This design was run with a modified .lib file in place of the original IHP SG13G2 PDK's. Gate delays, capacitances and power were changed (see the excerpt below), so these are not the results of the original IHP SG13G2. The PDK's .lef, .gds and wire RC files are unchanged.

## src/rtl/reg_file_wr_arbiter.sv

```systemverilog
// Write-port arbiter for a 2-entry register file with two requesters.
// Each requester issues a plain WRITE or an RMW ADD. A 3-state FSM
// (IDLE/READ/WRITE) handles one operation at a time, so every RMW sees
// all earlier writes. Requesters are granted round-robin.

// Per-requester handshake lane: ready while its grant is being accepted,
// done while its latched write is on the register file port.
module reg_file_wr_arbiter_lane #(
  parameter int ID = 0
) (
  input  logic acc,
  input  logic gnt_id,
  input  logic wr_cyc,
  input  logic id_q,
  output logic ready,
  output logic done
);
  assign ready = acc && (int'(gnt_id) == ID);
  assign done  = wr_cyc && (int'(id_q) == ID);
endmodule

module reg_file_wr_arbiter #(
  parameter int DATA_W = 16,
  parameter int ADDR_W = 1
) (
  input  logic                  clock,
  input  logic                  reset,
  input  logic [1:0]            req_valid_in,
  input  logic [1:0]            req_op_in,
  input  logic [2*ADDR_W-1:0]   req_addr_in,
  input  logic [2*DATA_W-1:0]   req_data_in,
  output logic [1:0]            req_ready_out,
  output logic [1:0]            done_out,
  output logic                  busy_out,
  input  logic [DATA_W-1:0]     rf_a_in,
  output logic [ADDR_W-1:0]     rf_raddr_out,
  output logic                  rf_wen_out,
  output logic [ADDR_W-1:0]     rf_waddr_out,
  output logic [DATA_W-1:0]     rf_c_out
);

  localparam int NUM_REQ = 2;

  typedef enum logic [1:0] {IDLE = 2'd0, READ = 2'd1, WRITE = 2'd2} state_t;

  // Latched request; cleared on reset
  typedef struct packed {
    logic              op;
    logic [ADDR_W-1:0] addr;
    logic [DATA_W-1:0] data;
    logic              id;
  } req_t;

  state_t            state, state_nxt;
  req_t              req_q;
  logic              prio;
  logic [DATA_W-1:0] rd_q;

  logic              gnt_id;
  logic              acc;
  logic              wr_cyc;
  req_t              req_sel;

  // Grant: priority pointer breaks ties, a lone requester wins outright
  always_comb begin
    gnt_id = 1'b0;
    if (&req_valid_in)        gnt_id = prio;
    else if (req_valid_in[1]) gnt_id = 1'b1;
  end

  // A ready bit is only raised toward a valid requester, so ready implies transfer
  assign acc    = (state == IDLE) && (|req_valid_in);
  assign wr_cyc = (state == WRITE);

  assign req_sel.op   = req_op_in[gnt_id];
  assign req_sel.addr = req_addr_in[gnt_id*ADDR_W +: ADDR_W];
  assign req_sel.data = req_data_in[gnt_id*DATA_W +: DATA_W];
  assign req_sel.id   = gnt_id;

  // State register
  always_ff @(posedge clock or posedge reset) begin
    if (reset) state <= IDLE;
    else       state <= state_nxt;
  end

  // Next-state logic
  always_comb begin
    state_nxt = state;
    case (state)
      IDLE:    if (acc) state_nxt = req_sel.op ? READ : WRITE;
      READ:    state_nxt = WRITE;
      WRITE:   state_nxt = IDLE;
      default: state_nxt = IDLE;
    endcase
  end

  // Request latch, round-robin pointer and read capture
  always_ff @(posedge clock or posedge reset) begin
    if (reset) begin
      req_q <= '0;
      prio  <= 1'b0;
      rd_q  <= '0;
    end else begin
      if (acc) begin
        req_q <= req_sel;
        prio  <= ~gnt_id;
      end
      if (state == READ) rd_q <= rf_a_in;
    end
  end

  // Per-requester ready/done lanes
  for (genvar i = 0; i < NUM_REQ; i++) begin : g_lane
    reg_file_wr_arbiter_lane #(.ID(i)) u_lane (
      .acc    (acc),
      .gnt_id (gnt_id),
      .wr_cyc (wr_cyc),
      .id_q   (req_q.id),
      .ready  (req_ready_out[i]),
      .done   (done_out[i])
    );
  end

  // Register file port outputs; write data is forced to zero outside WRITE
  always_comb begin
    rf_wen_out   = 1'b0;
    rf_waddr_out = '0;
    rf_c_out     = '0;
    if (wr_cyc) begin
      rf_wen_out   = 1'b1;
      rf_waddr_out = req_q.addr;
      rf_c_out     = req_q.op ? (rd_q + req_q.data) : req_q.data;
    end
  end

  assign rf_raddr_out = req_q.addr;
  assign busy_out     = (state != IDLE);

endmodule

```

## config.mk

```make
export PLATFORM = ihp-sg13g2
export DESIGN_NAME = reg_file_wr_arbiter
export DESIGN_NICKNAME = d
export VERILOG_FILES = /design/src/rtl/reg_file_wr_arbiter.sv
export SDC_FILE = /design/constraint.sdc
export NUM_CORES = 1
export LEC_CHECK = 0
export ABC_AREA = 1
export BUFFER_PORTS_ARGS = -buffer_cell sg13g2_buf_2
export CAP_MARGIN = 20
export CELL_PAD_IN_SITES_DETAIL_PLACEMENT = 0
export CELL_PAD_IN_SITES_GLOBAL_PLACEMENT = 2
export CORE_MARGIN = 30
export CORE_UTILIZATION = 25
export CTS_CLUSTER_DIAMETER = 80
export CTS_CLUSTER_SIZE = 6
export DETAILED_ROUTE_END_ITERATION = 10
export GPL_TIMING_DRIVEN = 0
export LIB_FILES = /design/modified/sg13g2_stdcell_typ_1p20V_25C.lib
export PLACE_DENSITY = 0.67
export SKIP_CTS_REPAIR_TIMING = 1
export SYNTH_ARGS = -nofsm -noshare
export SYNTH_HDL_FRONTEND = slang
export SYNTH_SLANG_ARGS = --single-unit
```

## constraint.sdc

```tcl
create_clock -name clock -period 2 [get_ports clock]
set_clock_uncertainty 0.2 [all_clocks]
set_input_delay 0.2 -clock clock [delete_from_list [all_inputs] [get_ports clock]]
set_output_delay 0.2 -clock clock [all_outputs]
set_load 0.02 [all_outputs]
```

## ihp-sg13g2_excerpts/config.mk

```make
# From ihp-sg13g2/config.mk (excerpt)
# A value set with ?= is a default, which the design's own settings replace.
export DONT_USE_CELLS += \
sg13g2_lgcp_1 \
sg13g2_sighold \
sg13g2_slgcp_1 \
sg13g2_dfrbp_2
export IO_PLACER_V ?= Metal2
export IO_PLACER_H ?= Metal3
export MIN_ROUTING_LAYER    ?= Metal2
export MAX_ROUTING_LAYER    ?= Metal5
```

## ihp-sg13g2_excerpts/tech.lef

```lef
# From ihp-sg13g2/lef/sg13g2_tech.lef (excerpt)
LAYER Metal2
  TYPE ROUTING ;
  DIRECTION VERTICAL ;
  PITCH 0.48 ;
  WIDTH 0.20 ;
END Metal2
LAYER Metal3
  TYPE ROUTING ;
  DIRECTION HORIZONTAL ;
  PITCH 0.42 ;
  WIDTH 0.20 ;
END Metal3
LAYER Metal4
  TYPE ROUTING ;
  DIRECTION VERTICAL ;
  PITCH 0.48 ;
  WIDTH 0.20 ;
END Metal4
LAYER Metal5
  TYPE ROUTING ;
  DIRECTION HORIZONTAL ;
  PITCH 0.42 ;
  WIDTH 0.20 ;
END Metal5
# From ihp-sg13g2/lef/sg13g2_stdcell.lef (excerpt)
SITE CoreSite
  CLASS CORE ;
  SIZE 0.48 BY 3.78 ;
END CoreSite
```

## ihp-sg13g2_excerpts/setRC.tcl

```tcl
# From ihp-sg13g2/setRC.tcl (excerpt)
# Resistance in kohm and capacitance in pF, per um of wire. Final timing uses extracted values instead.
set_layer_rc -layer Metal2 -resistance 2.53519E-03 -capacitance 1.69121E-04
set_layer_rc -layer Metal3 -resistance 1.54329E-03 -capacitance 1.82832E-04
set_layer_rc -layer Metal4 -resistance 6.31424E-04 -capacitance 1.66454E-04
set_layer_rc -layer Metal5 -resistance 6.84051E-04 -capacitance 8.57431E-05
set_wire_rc -signal -resistance 2.07259E-03 -capacitance 1.73072E-04
set_wire_rc -clock -resistance 2.48603E-03 -capacitance 1.44812E-04
```

## ihp-sg13g2_excerpts/modified/cells.lib

```liberty
/* modified .lib (not the original values) */
/* Excerpt of the modified library that the flow read. It holds, for a selection of cell families,
   the type with the most total area after synthesis. It also covers part of the worst setup path
   after synthesis. Some of that path's arcs have their delay table, with only the index points near
   the path's slews and loads. Where several tables fit an arc's edges, the slowest sets its delay;
   tables that set no delay on this path are left out. The other tables are samples, cut to their
   first index points. Other cells, attributes and tables are omitted. */
/* /design/modified/sg13g2_stdcell_typ_1p20V_25C.lib (modified) */
library (sg13g2_stdcell_typ_1p20V_25C) {
  delay_model : table_lookup;
  capacitive_load_unit (1,pf);
  leakage_power_unit : "1pW";
  time_unit : "1ns";
  voltage_unit : "1V";
  nom_voltage : 1.2;
  power_lut_template (POWER_7x7ds1) {
    variable_1 : input_transition_time;
    variable_2 : total_output_net_capacitance;
  }
  lu_table_template (TIMING_DELAY_7x7ds1) {
    variable_1 : input_net_transition;
    variable_2 : total_output_net_capacitance;
  }
  power_lut_template (passive_POWER_7x1ds1) {
    variable_1 : input_transition_time;
  }
  cell (sg13g2_a21oi_1) {
    area : 9.072;
    cell_leakage_power : 227.809;
    pin (Y) {
      direction : "output";
      function : "!((A1*A2)+B1)";
      timing () {
        related_pin : "A1";
        timing_sense : negative_unate;
        timing_type : combinational;
        cell_rise (TIMING_DELAY_7x7ds1) {
          index_1 ("0.0186, 0.0966");
          index_2 ("0.001, 0.0234");
          values ( \
            "0.0398737, 0.151898", \
            "0.0617506, 0.179488" \
          );
        }
      }
    }
    pin (A1) {
      direction : "input";
      capacitance : 0.00298378;
    }
    pin (A2) {
      direction : "input";
      capacitance : 0.003019;
    }
    pin (B1) {
      direction : "input";
      capacitance : 0.00284951;
    }
  }
  cell (sg13g2_and2_1) {
    area : 9.072;
    cell_leakage_power : 273.844;
    pin (X) {
      direction : "output";
      function : "(A*B)";
      timing () {
        related_pin : "A";
        timing_sense : positive_unate;
        timing_type : combinational;
        cell_rise (TIMING_DELAY_7x7ds1) {
          index_1 ("0.0186, 0.0966");
          index_2 ("0.001, 0.0234, 0.039");
          values ( \
            "0.051712, 0.105364, 0.139452", \
            "0.07682, 0.131231, 0.16526" \
          );
        }
      }
    }
    pin (A) {
      direction : "input";
      capacitance : 0.00366129;
    }
    pin (B) {
      direction : "input";
      capacitance : 0.00365201;
    }
  }
  cell (sg13g2_buf_1) {
    area : 7.2576;
    cell_leakage_power : 152.237;
    pin (X) {
      direction : "output";
      function : "A";
      timing () {
        related_pin : "A";
        timing_sense : positive_unate;
        timing_type : combinational;
        cell_rise (TIMING_DELAY_7x7ds1) {
          index_1 ("0.0186, 0.0966");
          index_2 ("0.001, 0.0234, 0.039");
          values ( \
            "0.0323056, 0.0749548, 0.103279", \
            "0.0539333, 0.0969982, 0.125369" \
          );
        }
      }
    }
    pin (A) {
      direction : "input";
      capacitance : 0.00307821;
    }
  }
  cell (sg13g2_dfrbpq_1) {
    area : 48.9888;
    cell_leakage_power : 1066.98;
    pin (Q) {
      direction : "output";
      function : "IQ";
      timing () {
        related_pin : "CLK";
        timing_sense : non_unate;
        timing_type : rising_edge;
        cell_rise (TIMING_DELAY_7x7ds1) {
          index_1 ("0.0186, 0.0966");
          index_2 ("0.001, 0.0234");
          values ( \
            "0.156312, 0.221556", \
            "0.193883, 0.259702" \
          );
        }
      }
    }
    pin (CLK) {
      direction : "input";
      capacitance : 0.00398834;
      internal_power () {
        rise_power (passive_POWER_7x1ds1) {
          index_1 ("0.0186, 0.0966, 0.174");
          values ( \
            "0.0146922, 0.0141785, 0.0142136" \
          );
        }
      }
    }
    pin (D) {
      direction : "input";
      capacitance : 0.00204425;
    }
    pin (RESET_B) {
      direction : "input";
      capacitance : 0.00732479;
    }
    ff (IQ,IQN) {
      clear : "RESET_B'";
      clocked_on : "CLK";
      next_state : "D";
    }
  }
  cell (sg13g2_inv_1) {
    area : 5.4432;
    cell_leakage_power : 104.585;
    pin (Y) {
      direction : "output";
      function : "!(A)";
      timing () {
        related_pin : "A";
        timing_sense : negative_unate;
        timing_type : combinational;
        cell_rise (TIMING_DELAY_7x7ds1) {
          index_1 ("0.0186, 0.0966, 0.174");
          index_2 ("0.001, 0.0234, 0.039");
          values ( \
            "0.0211816, 0.0874438, 0.131981", \
            "0.0410284, 0.1312, 0.177512", \
            "0.0509431, 0.165861, 0.217574" \
          );
        }
      }
    }
    pin (A) {
      direction : "input";
      capacitance : 0.00329757;
    }
  }
  cell (sg13g2_mux2_1) {
    area : 18.144;
    cell_leakage_power : 541.946;
    pin (X) {
      direction : "output";
      function : "(!S*A0)+(S*A1)";
      timing () {
        related_pin : "A0";
        timing_sense : positive_unate;
        timing_type : combinational;
        cell_rise (TIMING_DELAY_7x7ds1) {
          index_1 ("0.0186, 0.0966");
          index_2 ("0.001, 0.0234");
          values ( \
            "0.0505456, 0.0957274", \
            "0.0732667, 0.118661" \
          );
        }
      }
    }
    pin (A0) {
      direction : "input";
      capacitance : 0.00392058;
    }
    pin (A1) {
      direction : "input";
      capacitance : 0.0040673;
    }
    pin (S) {
      direction : "input";
      capacitance : 0.00712094;
    }
  }
  cell (sg13g2_nand2_1) {
    area : 7.2576;
    cell_leakage_power : 142.992;
    pin (Y) {
      direction : "output";
      function : "!(A*B)";
      timing () {
        related_pin : "A";
        timing_sense : negative_unate;
        timing_type : combinational;
        cell_fall (TIMING_DELAY_7x7ds1) {
          index_1 ("0.0186, 0.0966");
          index_2 ("0.001, 0.0234");
          values ( \
            "0.0198985, 0.0819337", \
            "0.0349346, 0.109295" \
          );
        }
      }
      internal_power () {
        related_pin : "B";
        rise_power (POWER_7x7ds1) {
          index_1 ("0.0186, 0.0966");
          index_2 ("0.001, 0.0234");
          values ( \
            "0.00232096, 0.00249651", \
            "0.00213945, 0.00233454" \
          );
        }
      }
    }
    pin (A) {
      direction : "input";
      capacitance : 0.00401144;
    }
    pin (B) {
      direction : "input";
      capacitance : 0.00413959;
    }
  }
  cell (sg13g2_nor2_1) {
    area : 7.2576;
    cell_leakage_power : 185.749;
    pin (Y) {
      direction : "output";
      function : "!(A+B)";
      internal_power () {
        related_pin : "B";
        rise_power (POWER_7x7ds1) {
          index_1 ("0.0186, 0.0966");
          index_2 ("0.001, 0.0234, 0.039");
          values ( \
            "0.0033279, 0.00395035, 0.00395408", \
            "0.00320362, 0.00357298, 0.0036259" \
          );
        }
      }
    }
    pin (A) {
      direction : "input";
      capacitance : 0.00322312;
    }
    pin (B) {
      direction : "input";
      capacitance : 0.0030942;
    }
  }
  cell (sg13g2_nor2_2) {
    area : 10.8864;
    pin (Y) {
      direction : "output";
      function : "!(A+B)";
      timing () {
        related_pin : "B";
        timing_sense : negative_unate;
        timing_type : combinational;
        cell_rise (TIMING_DELAY_7x7ds1) {
          index_1 ("0.0186, 0.0966");
          index_2 ("0.001, 0.0234");
          values ( \
            "0.0208108, 0.0665425", \
            "0.0345619, 0.0892721" \
          );
        }
      }
    }
    pin (A) {
      direction : "input";
      capacitance : 0.00615152;
    }
    pin (B) {
      direction : "input";
      capacitance : 0.00594058;
    }
  }
  cell (sg13g2_nor2b_2) {
    area : 12.7008;
    pin (Y) {
      direction : "output";
      function : "!(A+!B_N)";
      timing () {
        related_pin : "A";
        timing_sense : negative_unate;
        timing_type : combinational;
        cell_rise (TIMING_DELAY_7x7ds1) {
          index_1 ("0.0186, 0.0966");
          index_2 ("0.001, 0.0468, 0.078");
          values ( \
            "0.0205837, 0.111835, 0.172252", \
            "0.0343746, 0.135503, 0.196013" \
          );
        }
      }
    }
    pin (A) {
      direction : "input";
      capacitance : 0.00601195;
    }
    pin (B_N) {
      direction : "input";
      capacitance : 0.0028413;
    }
  }
  cell (sg13g2_o21ai_1) {
    area : 9.072;
    cell_leakage_power : 189.96;
    pin (Y) {
      direction : "output";
      function : "!((A1+A2)*B1)";
      timing () {
        related_pin : "A1";
        timing_sense : negative_unate;
        timing_type : combinational;
        cell_rise (TIMING_DELAY_7x7ds1) {
          index_1 ("0.0186, 0.0966, 0.174");
          index_2 ("0.001, 0.0234, 0.039");
          values ( \
            "0.0521364, 0.174429, 0.258168", \
            "0.0743717, 0.199705, 0.283664", \
            "0.0888295, 0.221337, 0.305603" \
          );
        }
      }
    }
    pin (A1) {
      direction : "input";
      capacitance : 0.00418072;
    }
    pin (A2) {
      direction : "input";
      capacitance : 0.00414234;
    }
    pin (B1) {
      direction : "input";
      capacitance : 0.00397994;
    }
  }
  cell (sg13g2_or2_1) {
    area : 9.072;
    cell_leakage_power : 139.023;
    pin (X) {
      direction : "output";
      function : "(A+B)";
      timing () {
        related_pin : "A";
        timing_sense : positive_unate;
        timing_type : combinational;
        cell_rise (TIMING_DELAY_7x7ds1) {
          index_1 ("0.0186, 0.0966, 0.174");
          index_2 ("0.001, 0.0234");
          values ( \
            "0.040584, 0.0880855", \
            "0.0673419, 0.11522", \
            "0.0845978, 0.133102" \
          );
        }
      }
    }
    pin (A) {
      direction : "input";
      capacitance : 0.00266625;
    }
    pin (B) {
      direction : "input";
      capacitance : 0.00248089;
    }
  }
  cell (sg13g2_xnor2_1) {
    area : 14.5152;
    cell_leakage_power : 317.47;
    pin (Y) {
      direction : "output";
      function : "!(A^B)";
    }
    pin (A) {
      direction : "input";
      capacitance : 0.00567801;
    }
    pin (B) {
      direction : "input";
      capacitance : 0.00513919;
    }
  }
  cell (sg13g2_xor2_1) {
    area : 14.5152;
    pin (X) {
      direction : "output";
      function : "(A^B)";
      timing () {
        related_pin : "B";
        timing_sense : positive_unate;
        timing_type : combinational;
        when : "!A";
        cell_rise (TIMING_DELAY_7x7ds1) {
          index_1 ("0.0186, 0.0966, 0.174");
          index_2 ("0.001, 0.0234");
          values ( \
            "0.0733616, 0.19928", \
            "0.104052, 0.232099", \
            "0.124919, 0.25304" \
          );
        }
      }
    }
    pin (A) {
      direction : "input";
      capacitance : 0.00580272;
    }
    pin (B) {
      direction : "input";
      capacitance : 0.00518697;
    }
  }
}
```

# results with the modified .lib
# Use of the excerpt's cells after synthesis
[synth_cells_by_type] cell="dfrbpq_1" count=38 area_um2=1861.6
[synth_cells_by_type] cell="nor2_1" count=61 area_um2=442.7
[synth_cells_by_type] cell="nand2_1" count=51 area_um2=370.1
[synth_cells_by_type] cell="o21ai_1" count=38 area_um2=344.7
[synth_cells_by_type] cell="a21oi_1" count=33 area_um2=299.4
[synth_cells_by_type] cell="inv_1" count=42 area_um2=228.6
[synth_cells_by_type] cell="buf_1" count=18 area_um2=130.6
[synth_cells_by_type] cell="nor2b_2" count=4 area_um2=50.8
[synth_cells_by_type] cell="nor2_2" count=4 area_um2=43.5
[synth_cells_by_type] cell="mux2_1" count=2 area_um2=36.3
[synth_cells_by_type] cell="xnor2_1" count=2 area_um2=29.0
[synth_cells_by_type] cell="xor2_1" count=2 area_um2=29.0
[synth_cells_by_type] cell="and2_1" count=1 area_um2=9.1
[synth_cells_by_type] cell="or2_1" count=1 area_um2=9.1
[synth_cells_by_type] cell="types not in the excerpt (13)" count=85 area_um2=847.3
[synth_cells_by_type] cell="all cells" count=382 area_um2=4732.0

# Slew, load and delay along the worst setup path after synthesis
# OpenSTA, ideal clock, no wires.
[synth_path_start] path_type="reg-to-output" launch_clock_arrival_ns=0.0000
[synth_arcs] cell="dfrbpq_1" arc="CLK to Q" edges="rise to rise" input_transition_ns=0.0000 fanout=4 load_pF=0.0170 arc_delay_ns=0.1940 out_arrival_ns=0.1940
[synth_arcs] cell="xor2_1" arc="B to X" edges="rise to rise" input_transition_ns=0.0788 fanout=3 load_pF=0.0099 arc_delay_ns=0.1477 out_arrival_ns=0.3417
[synth_arcs] cell="nor2b_1" arc="B_N to Y" edges="rise to rise" input_transition_ns=0.1092 fanout=1 load_pF=0.0062 arc_delay_ns=0.0934 out_arrival_ns=0.4350
[synth_arcs] cell="nor2b_2" arc="A to Y" edges="rise to fall" input_transition_ns=0.0485 fanout=2 load_pF=0.0099 arc_delay_ns=0.0270 out_arrival_ns=0.4621
[synth_arcs] cell="nor2b_2" arc="A to Y" edges="fall to rise" input_transition_ns=0.0225 fanout=2 load_pF=0.0093 arc_delay_ns=0.0378 out_arrival_ns=0.4999
[synth_arcs] cell="nor3_2" arc="C to Y" edges="rise to fall" input_transition_ns=0.0385 fanout=2 load_pF=0.0087 arc_delay_ns=0.0251 out_arrival_ns=0.5250
[synth_arcs] cell="nor3_2" arc="C to Y" edges="fall to rise" input_transition_ns=0.0274 fanout=1 load_pF=0.0062 arc_delay_ns=0.0485 out_arrival_ns=0.5735
[synth_arcs] cell="nor2b_2" arc="A to Y" edges="rise to fall" input_transition_ns=0.0512 fanout=2 load_pF=0.0087 arc_delay_ns=0.0265 out_arrival_ns=0.6000
[synth_arcs] cell="nor3_2" arc="C to Y" edges="fall to rise" input_transition_ns=0.0210 fanout=2 load_pF=0.0094 arc_delay_ns=0.0569 out_arrival_ns=0.6569
[synth_arcs] cell="nor2b_2" arc="A to Y" edges="rise to fall" input_transition_ns=0.0639 fanout=2 load_pF=0.0088 arc_delay_ns=0.0291 out_arrival_ns=0.6860
[synth_arcs] cell="nor2_2" arc="B to Y" edges="fall to rise" input_transition_ns=0.0211 fanout=2 load_pF=0.0131 arc_delay_ns=0.0461 out_arrival_ns=0.7320
[synth_arcs] cell="nand2b_2" arc="B to Y" edges="rise to fall" input_transition_ns=0.0485 fanout=1 load_pF=0.0076 arc_delay_ns=0.0340 out_arrival_ns=0.7660
[synth_arcs] cell="nand2_2" arc="A to Y" edges="fall to rise" input_transition_ns=0.0270 fanout=2 load_pF=0.0070 arc_delay_ns=0.0208 out_arrival_ns=0.7868
[synth_arcs] cell="nand2_1" arc="A to Y" edges="rise to fall" input_transition_ns=0.0247 fanout=1 load_pF=0.0040 arc_delay_ns=0.0294 out_arrival_ns=0.8162
[synth_arcs] cell="nand2_1" arc="A to Y" edges="fall to rise" input_transition_ns=0.0238 fanout=1 load_pF=0.0079 arc_delay_ns=0.0292 out_arrival_ns=0.8454
[synth_arcs] cell="nand2_2" arc="A to Y" edges="rise to fall" input_transition_ns=0.0340 fanout=2 load_pF=0.0107 arc_delay_ns=0.0356 out_arrival_ns=0.8811
[synth_arcs] cell="nand2_2" arc="A to Y" edges="fall to rise" input_transition_ns=0.0331 fanout=1 load_pF=0.0079 arc_delay_ns=0.0228 out_arrival_ns=0.9039
[synth_arcs] cell="nand2b_2" arc="B to Y" edges="rise to fall" input_transition_ns=0.0209 fanout=1 load_pF=0.0076 arc_delay_ns=0.0283 out_arrival_ns=0.9322
[synth_arcs] cell="nand2_2" arc="A to Y" edges="fall to rise" input_transition_ns=0.0258 fanout=2 load_pF=0.0086 arc_delay_ns=0.0221 out_arrival_ns=0.9544
[synth_arcs] cell="nand2_1" arc="B to Y" edges="rise to fall" input_transition_ns=0.0246 fanout=1 load_pF=0.0040 arc_delay_ns=0.0328 out_arrival_ns=0.9872
[synth_arcs] cell="nand2b_1" arc="B to Y" edges="fall to rise" input_transition_ns=0.0280 fanout=1 load_pF=0.0024 arc_delay_ns=0.0222 out_arrival_ns=1.0093
[synth_arcs] cell="nor2b_1" arc="B_N to Y" edges="rise to rise" input_transition_ns=0.0174 fanout=1 load_pF=0.0200 arc_delay_ns=0.1224 out_arrival_ns=1.1318
[synth_capture] t_arrival_ns=1.1318 t_required_ns=1.6000 setup_slack_ns=0.4682

# results with the modified .lib
==> run metrics <==
status finished clean; post-synthesis sequential area ratio 0.3934; Synth cell types 27; DRC 0; Final Hold Vio Count 0; Final nets ~570; Die ar. 39,040 sq um; initial antenna violation count 0; maximum vdd drop slightly above 10,000 uV; GRT Util Overall 0.04745; Max-Slew Margin vs Limit 0.9163; PortBufs 79; fin. max-slew vios 0; WHS between 0.015 and 0.02 ns; Post-Syn Instances 382; simple-gate share of the synthesized area 0.3516; Mapped Area approximately 4700 sq um; Initial Util 0.2533; H-tree levels 3; CP max FO 4; clock sinks 38; RSZ-0062 raised after global routing no; pre-CTS setup slack approximately 0.28 ns; CP Launch Type flip-flop; number of global-route vias before repair ~2,800; Total Power approximately 5.4 mW; overall routed net length between 10 and 15 mm; Clock Latency Late Sink around 0.15 ns; area delta synth->final 28.64%; xor-xnor portion of the synthesized cell area 0.01227; vias per cell between 5 and 6; drt initial violations ~120; DR WL/cell about 26 um; Setup Crit Path Kind flip-flop to output pin; post-layout min period about 1.9 ns; Slew @ Worst Pin approximately 0.21 ns; Reg clk slew, reported paths around 0.03 ns; Vias 2,678; Core ar. 18,680 sq um; Max Freq 538.6 MHz; Post-Syn Area per Cell around 12 sq um; final weighted congestion of routability-driven global placement 0.5276; max cap viols 0; Hold/Removal Path Class input port to flip-flop; Fill cells between 1,000 and 1,500; post-synthesis compound-gate area fraction 0.1534; largest net degree at the start of global routing 9; commonest non-fill, non-tap cell in the layout buf_2; data arrival time of the critical path ~1.5 ns; TAP cells 0; I/O pin total 80; PwrDens around 890 nW/um^2; First-pass DRT Iterations 4; Longest Clk Path Bufs 2; Leak roughly 1100 nW; Setup crit end kind output pin; yosys warns 1; first-pass GRT wire length about 20 mm; share of layout cells above drive strength 1 0.2360; main combinational cell family by area after synthesis simple AND/OR/NAND/NOR gates; max-fanout violation count 0; die height ~200 um; most frequent cells in the layout 83 x buf_2, 60 x nor2_1, 50 x nand2_1; Root Buffer buf_4; final setup margin roughly 0.14 ns; Post-Syn Nets approximately 440; post-synthesis mux area share 0.007669; WP data required roughly 1.6 ns; remaining global-route overflow 0; Horiz. Die Dim between 150 and 200 um; row count 36; # diodes 0; TNS Setup 0 ns; Seq cells post-synth 38; hpwl dp 11.37 mm; ANT nets after route 0; CTS tree built; final worst-path cycle share 0.9283; CTS Buf Count 9; final setup fails 0
-- layout make-up --
type / count / area (sq um) / share of cell area
flip-flops and latches: 38 / 1871 / 0.3073
plain buffers: 19 / 139.7 / 0.02295
multi-input cells: 281 / 2491 / 0.4092
inverters: 44 / 246.8 / 0.04054
repair buffers: 124 / 1190 / 0.1955
clock buffers: 11 / 148.8 / 0.02444
-- cell families (layout without fill, tap and decap cells) --
logic type | after synthesis | after routing
XOR/XNOR | 4 | 4
buffers and inverters | 63 | 198
AND/OR/NAND/NOR | 198 | 198
multiplexers | 2 | 2
AO/OA/AOI/OAI | 77 | 77
flip-flops | 38 | 38
-- per-layer routing --
metal	share of wire	vias up	global-route usage	wire, um
Metal3	0.46	16	0.07822	6296
Metal2	0.53	1156	0.1155	7269
Metal1	-	1506	-	-
Metal4	0.0060	0	0	82
Metal5	0	-	0	0
-- sequential cells by signal (all words and copies together) (netlist names) --
register,count
rf_raddr_out,1
rd_q,16
prio,1
req_q,18
state,2
-- path summary, 6_finish.rpt --
check	start	endpoint	slack (ns)	cells past startpoint
max reg2reg	prio$_DFFE_PP0P_	req_q[6]$_DFFE_PP0P_	0.87	7
min reg2reg	req_q[2]$_DFFE_PP0P_	req_q[2]$_DFFE_PP0P_	0.09	2
max	req_q[3]$_DFFE_PP0P_	rf_c_out[15]	0.14	21
max in group asynchronous	reset	req_q[1]$_DFFE_PP0P_	0.94	5
min in group asynchronous	reset	rd_q[6]$_DFFE_PP0P_	0.21	3
min	req_data_in[27]	req_q[12]$_DFFE_PP0P_	0.02	3
-- Yosys cell counts (all sizes together) --
cell type	number	area, sq um
xor2	2	29.03
nor2b	40	377.4
nor2	65	486.3
nand3	8	72.58
dfrbpq	38	1862
xnor2	2	29.03
and2	1	9.072
a21o	3	38.10
buf	19	139.7
mux2	2	36.29
or2	1	9.072
nand2	57	435.5
nand2b	12	125.2
a221oi	2	29.03
inv	44	246.8
o21ai	38	344.7
nor3	14	148.8
a21oi	34	313.9
-- worst max-delay path, cell delays in order, from the launching register on --
cell and delay, ns:
dfrbpq_2 0.21, xor2_1 0.15, nor2b_1 0.10, nor2b_2 0.03
nor2b_2 0.04, nor3_2 0.03, nor3_2 0.06, nor2b_2 0.03
nor3_2 0.07, nor2b_2 0.03, nor3_1 0.07, nor2b_1 0.04
nor2b_1 0.04, nor2b_1 0.03, nor2b_1 0.04, nor2b_1 0.02
nor3_1 0.06, nor2b_1 0.04, nand3_1 0.03, nand2_1 0.03
nor2b_1 0.07, buf_2 0.08
-- stage by stage --
stage,util,area (sq um),instances
global placement,0.2917,5449,461
finish,0.3259,6087,517
CTS,0.3078,5750,493
detailed placement,0.2998,5601,482
floorplan,-,4732,382
global route,0.3259,6087,517
-- report_power, final --
| part | total, mW | internal, mW | switching, mW |
|---|---|---|---|
| combinational | 2.65 | 1.28 | 1.37 |
| clock | 0.519 | 0.286 | 0.232 |
| sequential | 2.24 | 2.04 | 0.196 |
| total | 5.41 | 3.61 | 1.79 |
No activity file was read; power rests on OpenSTA's default activity.
